## src/rtl/pixel_writer_if.sv

```systemverilog
// Pixel-in / FIFO-write-out bundle for pixel_writer.
// The master modport is the writer itself; the slave modport is the pixel source plus FIFO side.
interface pixel_writer_if;
    logic        enable;
    logic [7:0]  red;
    logic [7:0]  green;
    logic [7:0]  blue;
    logic        pixel_last;
    logic        pixel_stb;
    logic        pixel_rdy;
    logic [1:0]  write_rdy;
    logic [1:0]  write_act;
    logic [23:0] write_size;
    logic        write_stb;
    logic [23:0] write_data;
    logic        busy;

    modport master (
        input  enable, red, green, blue, pixel_last, pixel_stb, write_rdy, write_size,
        output pixel_rdy, write_act, write_stb, write_data, busy
    );

    modport slave (
        output enable, red, green, blue, pixel_last, pixel_stb, write_rdy, write_size,
        input  pixel_rdy, write_act, write_stb, write_data, busy
    );
endinterface

```

## src/rtl/pixel_writer.sv

```systemverilog
// Packs RGB888 pixels into 24-bit words and fills ping-pong FIFO buffers one at a time,
// releasing each buffer when full, on a last pixel, or after an idle timeout.
module pixel_writer #(
    parameter int unsigned FLUSH_TIMEOUT = 256,
    parameter int unsigned TIMEOUT_WIDTH = 16
) (
    input  logic          clk,
    input  logic          rst_n,
    pixel_writer_if.master bus
);

    typedef enum logic [1:0] {
        IDLE,
        WRITE,
        RELEASE
    } state_t;

    localparam logic [TIMEOUT_WIDTH-1:0] IDLE_LIMIT =
        TIMEOUT_WIDTH'((FLUSH_TIMEOUT == 0) ? 0 : FLUSH_TIMEOUT - 1);
    localparam logic [TIMEOUT_WIDTH-1:0] IDLE_STEP = TIMEOUT_WIDTH'(1);

    state_t                   state;
    logic [23:0]              r_size;
    logic [23:0]              r_count;
    logic [TIMEOUT_WIDTH-1:0] r_idle;
    logic [1:0]               act_q;
    logic                     stb_q;
    logic [23:0]              data_q;

    logic        pixel_rdy;
    logic        accept;
    logic        timeout_hit;
    logic [23:0] count_next;

    // Ready is a pure function of state so it drops the cycle a buffer fills or closes.
    assign pixel_rdy   = (state == WRITE) && (r_count < r_size);
    assign accept      = pixel_rdy && bus.pixel_stb;
    assign count_next  = r_count + 24'd1;
    assign timeout_hit = (FLUSH_TIMEOUT != 0) && (r_count != '0) && (r_idle == IDLE_LIMIT);

    assign bus.pixel_rdy  = pixel_rdy;
    assign bus.write_act  = act_q;
    assign bus.write_stb  = stb_q;
    assign bus.write_data = data_q;
    assign bus.busy       = |act_q;

    // NOTE: every register here updates with <= so all reads in this block see pre-edge values.
    always_ff @(posedge clk or negedge rst_n) begin
        if (!rst_n) begin
            state   <= IDLE;
            r_size  <= '0;
            r_count <= '0;
            r_idle  <= '0;
            act_q   <= '0;
            stb_q   <= 1'b0;
            data_q  <= '0;
        end else begin
            stb_q <= 1'b0;
            case (state)
                IDLE: begin
                    if (bus.enable && (act_q == 2'b00) && (bus.write_rdy != 2'b00)) begin
                        act_q   <= bus.write_rdy[0] ? 2'b01 : 2'b10;
                        r_size  <= bus.write_size;
                        r_count <= '0;
                        r_idle  <= '0;
                        state   <= WRITE;
                    end
                end
                WRITE: begin
                    if (accept) begin
                        stb_q   <= 1'b1;
                        data_q  <= {bus.red, bus.green, bus.blue};
                        r_count <= count_next;
                        r_idle  <= '0;
                        if (bus.pixel_last || (count_next == r_size)) begin
                            state <= RELEASE;
                        end
                    end else if (r_size == '0) begin
                        state <= RELEASE;
                    end else if (timeout_hit) begin
                        state <= RELEASE;
                    end else if (r_count != '0) begin
                        r_idle <= r_idle + IDLE_STEP;
                    end
                end
                RELEASE: begin
                    // Activate is held through this cycle so the final strobe lands on an active channel.
                    act_q <= '0;
                    state <= IDLE;
                end
                default: begin
                    act_q <= '0;
                    state <= IDLE;
                end
            endcase
        end
    end

endmodule

```

## src/flat_wrapper.sv

```systemverilog
// flat-port wrapper written by rule: the top's interface ports become plain ports
module pixel_writer_flat 
#(
    parameter int unsigned FLUSH_TIMEOUT = 256,
    parameter int unsigned TIMEOUT_WIDTH = 16
)
  (clk, rst_n, bus_enable, bus_red, bus_green, bus_blue, bus_pixel_last, bus_pixel_stb, bus_write_rdy, bus_write_size, bus_pixel_rdy, bus_write_act, bus_write_stb, bus_write_data, bus_busy);
  pixel_writer_if bus_i ();
  input  logic clk;
  input  logic rst_n;
  input wire logic [$bits(bus_i.enable)-1:0] bus_enable;
  input wire logic [$bits(bus_i.red)-1:0] bus_red;
  input wire logic [$bits(bus_i.green)-1:0] bus_green;
  input wire logic [$bits(bus_i.blue)-1:0] bus_blue;
  input wire logic [$bits(bus_i.pixel_last)-1:0] bus_pixel_last;
  input wire logic [$bits(bus_i.pixel_stb)-1:0] bus_pixel_stb;
  input wire logic [$bits(bus_i.write_rdy)-1:0] bus_write_rdy;
  input wire logic [$bits(bus_i.write_size)-1:0] bus_write_size;
  output wire logic [$bits(bus_i.pixel_rdy)-1:0] bus_pixel_rdy;
  output wire logic [$bits(bus_i.write_act)-1:0] bus_write_act;
  output wire logic [$bits(bus_i.write_stb)-1:0] bus_write_stb;
  output wire logic [$bits(bus_i.write_data)-1:0] bus_write_data;
  output wire logic [$bits(bus_i.busy)-1:0] bus_busy;
  assign bus_i.enable = bus_enable;
  assign bus_i.red = bus_red;
  assign bus_i.green = bus_green;
  assign bus_i.blue = bus_blue;
  assign bus_i.pixel_last = bus_pixel_last;
  assign bus_i.pixel_stb = bus_pixel_stb;
  assign bus_i.write_rdy = bus_write_rdy;
  assign bus_i.write_size = bus_write_size;
  assign bus_pixel_rdy = bus_i.pixel_rdy;
  assign bus_write_act = bus_i.write_act;
  assign bus_write_stb = bus_i.write_stb;
  assign bus_write_data = bus_i.write_data;
  assign bus_busy = bus_i.busy;
  pixel_writer #(.FLUSH_TIMEOUT(FLUSH_TIMEOUT), .TIMEOUT_WIDTH(TIMEOUT_WIDTH)) u_core (.clk(clk), .rst_n(rst_n), .bus(bus_i));
endmodule
```

## config.mk

```make
export PLATFORM = asap7
export DESIGN_NAME = pixel_writer_flat
export DESIGN_NICKNAME = d
export VERILOG_FILES = /design/src/rtl/pixel_writer_if.sv /design/src/rtl/pixel_writer.sv /design/src/flat_wrapper.sv
export SDC_FILE = /design/constraint.sdc
export NUM_CORES = 1
export LEC_CHECK = 0
export BUFFER_PORTS_ARGS = -buffer_cell BUFx2_ASAP7_75t_R
export CAP_MARGIN = 20
export CORE_AREA = 2.5 2.5 14.8 15
export CORNER = TC
export CTS_CLUSTER_DIAMETER = 50
export DETAILED_ROUTE_END_ITERATION = 12
export DIE_AREA = 0 0 17.3 17.5
export PLACE_DENSITY = 0.82
export SETUP_SLACK_MARGIN = 40.0
export SLEW_MARGIN = 20
export SYNTH_ARGS = -nofsm -noshare
export SYNTH_HDL_FRONTEND = slang
export SYNTH_SLANG_ARGS = --single-unit
```

## constraint.sdc

```tcl
# times in ps, capacitances in fF
create_clock -name clk -period 570 [get_ports clk]
set_input_delay 114 -clock clk [delete_from_list [all_inputs] [get_ports clk]]
set_output_delay 114 -clock clk [all_outputs]
set_load 5 [all_outputs]
```

# Word-level counts from Yosys, hierarchy flattened
# Index checks and enable logic that the tools add are counted.
[totals]
wordCells = 60
regBits = 93
output_inout_bits = 29
[classes]
n_mux = 20
n_eq_ne = 10
order_cmp = 1
add_sub_neg = 2
n_bitwise = 1
reduce_logical = 19
[ops]
columns = ["operator", "count"]
rows = [
  ["$mux W16", 5],
  ["$mux W24", 2],
  ["$pmux W24 S2", 1],
  ["$pmux W16 S2", 1],
  ["$add A24 B1 Y24 const B", 1],
  ["$eq A24 B24 Y1", 1],
  ["$logic_not A24 Y1", 1],
  ["$lt A24 B24 Y1", 1],
  ["$reduce_bool A24 Y1", 1],
  ["$add A16 B1 Y16 const B", 1],
  ["$eq A16 B8 Y1 const B", 1],
  ["$mux W2", 7],
  ["$ne A3 B2 Y1 const B", 3],
  ["$pmux W2 S2", 2],
  ["$reduce_and A2 Y1", 3],
  ["$reduce_and A3 Y1", 2],
  ["$logic_and A1 B1 Y1", 5],
  ["$reduce_and A5 Y1", 1],
  ["$logic_not A2 Y1", 2],
  ["$ne A2 B1 Y1 const B", 2],
  ["$ne A4 B2 Y1 const B", 1],
  ["$reduce_bool A2 Y1", 2],
  ["$ne A3 B3 Y1 const B", 1],
  ["$eq A2 B1 Y1 const B", 1],
  ["other kinds (4)", 5],
]

# Longest topological paths before layout
[depth]
depth_word = 6
depth_mapped = 11

# Least setup slack after synthesis
# Ideal clock, no wire load.
[synth_timing]
path_type = "register -> output"
startpoint = "reg u_core.r_count[7]"
endpoint = "out bus_pixel_rdy"
path_stages_with_launch = 10
n_path_buf = 3
t_arrival_ps = 327.1
path_slack_ps = 128.9
t_required_ps = 456.0
cell_sequence = "DFFASRHQNx1 > BUFx3 > XNOR2x2 > OA211x2 > OA211x2 > AOI21x1 > OA211x2 > BUFx3 > BUFx2 > AND2x2"
[synth_between]
elab_chain_cells = 2
[synth_rtl]
columns = ["element", "line_no", "source"]
rows = [
  ["start: declaration", "pixel_writer.sv:24", "logic [23:0] r_count;"],
  ["start signal: assignment", "pixel_writer.sv:73", "r_count <= count_next;"],
  ["$lt A24 B24 Y1", "pixel_writer.sv:36", "assign pixel_rdy = (state == WRITE) && (r_count < r_size);"],
  ["$logic_and A1 B1 Y1", "pixel_writer.sv:36", ""],
  ["end: declaration", "flat_wrapper.sv:19", "output wire logic [$bits(bus_i.pixel_rdy)-1:0] bus_pixel_rdy;"],
]
# Every way passes these cells.

# Final worst setup path
[layout_timing]
startpoint = "reg u_core.r_count[22]"
endpoint = "out bus_pixel_rdy"
# The elaborated chain is that of the path after synthesis.

==> reports/results.tsv <==
metric	value	unit
wl_per_cell	2.14	um
core_area	149	um2
cts_hold_buffers	0	
synth_seq_cells	93	
nets	855	
antenna_cells	0	
routed-wl-m4	232	um
fillers	754	
avgSynthCellArea	0.136	um2
finalCritPeriodShare	91.0	%
hold_viol	0	
drt-total-wl	1920	um
gp_congestion	0.592	
r2r_cells	8	
slew_headroom	51.8	%
die_h	17.5	um
maxSlewViolCount	0	
grt_util_all_layers	7.46	%
r2r-end	u_core.state[1]	
worstMarginPinSlew	154	ps
drv_cap	0	
period_needed	518	ps
io_pins	84	
setup_viol	0	
start_kind	register	
max_freq	1930	MHz
path_class	register to output port	
fin_skew	4.88	ps
die_w	17.3	um
overflow	0	
drive_above_1_share	28.3	%
clock_latency	67	ps
wl_m2	747	um
p_per_area	2540	nW/um2
die-area	303	um2
arrival	404	ps
viasPerCell	7.35	
outcome	completed	
cts_tree	built	
yosysSeqAreaShare	40.6	%
ff2ff_setup_slack	88	ps
remaining_drc_errors	0	
post-cts-setup-buffer-count	0	
cts_max_path_buffers	2	
synthCells	641	
cp_data_required_time	456	ps
path_clk_slew	27	ps
grt_pass1_vias	5839	
end_kind	output port	
cts.sinks	93	
dp_hpwl	1460	um
port_buffers	83	
area_growth	14.8	%
p_leak	86.8	nW
grt_max_degree	78	
m3WireLength	887	um
netlist_area	86.9	um2
rsz0062_at_grt	no	
hp-class	primary input to asynchronous set/reset pin	
yosysWarnings	1	
setup_tns	0	ps
crit_fanout	7	
mostFrequentLayoutCells	DFFASRHQNx1 (93), TIEHIx1 (93), AO21x1 (87)	
drt_iter0_drc	198	
ant_nets	0	
p_total	0.253	mW
start_util	58.4	%
via_count	6582	
numCtsBuffers	9	
synth_cell_types	40	
cts_max_level	3	
max-vdd-ir-drop	1.15	mV
rows	45	
grt_pass1_wl	2970	um
ctsResizeCount	0	
root_buffer	BUFx4	
rr_startpoint	u_core.r_count[2]	
drt-pass1-iter-count	4	
==> cells by family after synthesis <==
| group | Yosys count | synth area share [%] |
|---|---|---|
| compound gates | 167 | 20.5 |
| xor+xnor | 38 | 7.05 |
| fa+ha+maj | 3 | 0.453 |
| buf+inv | 118 | 7.47 |
| flops | 93 | 40.6 |
| other cells | 1 | 0.0503 |
| simple gates | 221 | 23.9 |
==> flip-flops by register name (all words and copies together) (netlist names) <==
register / flops
u_core.bus.write_data: 24
u_core.r_idle: 16
u_core.state: 2
u_core.r_count: 24
u_core.bus.write_act: 2
u_core.r_size: 24
u_core.bus.write_stb: 1
==> area by class of cell <==
cell class / instances / area [um2] / share of cell area, %
multi-input cells: 429 / 45.1 / 45.2
flip-flops and latches: 93 / 35.3 / 35.3
repair buffers: 93 / 7.41 / 7.42
tie cells: 93 / 4.07 / 4.08
inverters: 81 / 3.54 / 3.55
well taps: 90 / 2.62 / 2.63
clock buffers: 14 / 1.62 / 1.62
clock inverters: 2 / 0.175 / 0.175
==> metal layers <==
metal / GRT usage, % / share of wire (%)
M7: 0 / 0
M3: 14.5 / 46
M4: 2.15 / 12
M2: 17.5 / 39
M5: 2.16 / 2.6
M6: 0 / 0
==> Yosys cell counts (all sizes together) <==
master | count | share of area [%]
AOI211 | 2 | 0.40
OR3 | 22 | 2.2
NAND3 | 4 | 0.74
OR4 | 13 | 1.5
AO21 | 87 | 8.8
TIEHI | 1 | 0.050
XNOR2 | 28 | 5.2
OR2 | 9 | 0.91
XOR2 | 10 | 1.9
AO211 | 2 | 0.54
AOI21 | 6 | 0.81
DFFASRHQN | 93 | 41
AND2 | 30 | 3.0
AO32 | 8 | 1.1
OA21 | 9 | 1.1
BUF | 37 | 3.4
NOR2 | 40 | 4.2
NAND2 | 19 | 2.0
OAI22 | 2 | 0.34
AND3 | 53 | 5.4
INV | 81 | 4.1
AOI221 | 1 | 0.23
AO22 | 7 | 1.1
OA211 | 20 | 2.7
OR5 | 2 | 0.27
OA222 | 1 | 0.20
AND5 | 9 | 1.4
OA31 | 1 | 0.25
AO31 | 2 | 0.54
AND4 | 20 | 2.3
MAJ | 3 | 0.45
OAI21 | 19 | 2.5
==> worst max path at each step <==
stage / depth (start not counted) / slack [ps] / start / endpoint
finish: 7 / 52 / u_core.r_count[22] / bus_pixel_rdy
floorplan: 9 / 129 / u_core.r_count[7] / bus_pixel_rdy
global route: 7 / 42 / u_core.r_count[22] / bus_pixel_rdy
CTS: 7 / 56 / u_core.r_count[22] / bus_pixel_rdy
global placement: 8 / 106 / u_core.r_count[2] / u_core.state[1]
detailed placement: 8 / 100 / u_core.r_count[2] / u_core.state[1]
==> worst max-delay path, cell delays in order (launching register included) <==
cell and delay (ps):
DFFASRHQNx1 90, XNOR2x2 45, AND4x1 41, AND4x1 44, NAND3x1 15, OA211x2 45, AND2x2 26, BUFx2 27
==> metrics by stage <==
stage / hold slack, ps / instance area (um2) / std cells / util [%] / worst slack (ps)
global route: 42.6 / 99.8 / 895 / 67.0 / 42.2
finish: 46.1 / 99.8 / 895 / 67.0 / 51.5
global placement: 64.9 / 97.4 / 877 / 65.4 / 106
floorplan: 62.2 / 90.9 / 733 / - / 129
CTS: 61.7 / 99.2 / 893 / 66.6 / 56.2
detailed placement: 66.3 / 97.4 / 877 / 65.4 / 100
==> report_power, final <==
part / leakage (nW) / switching [mW] / internal, mW
registers: 14.8 / 0 / 0.120
logic: 69.8 / 0.0113 / 0.00650
clock network: 2.20 / 0.0627 / 0.0527
No activity file was read; power rests on OpenSTA's default activity.
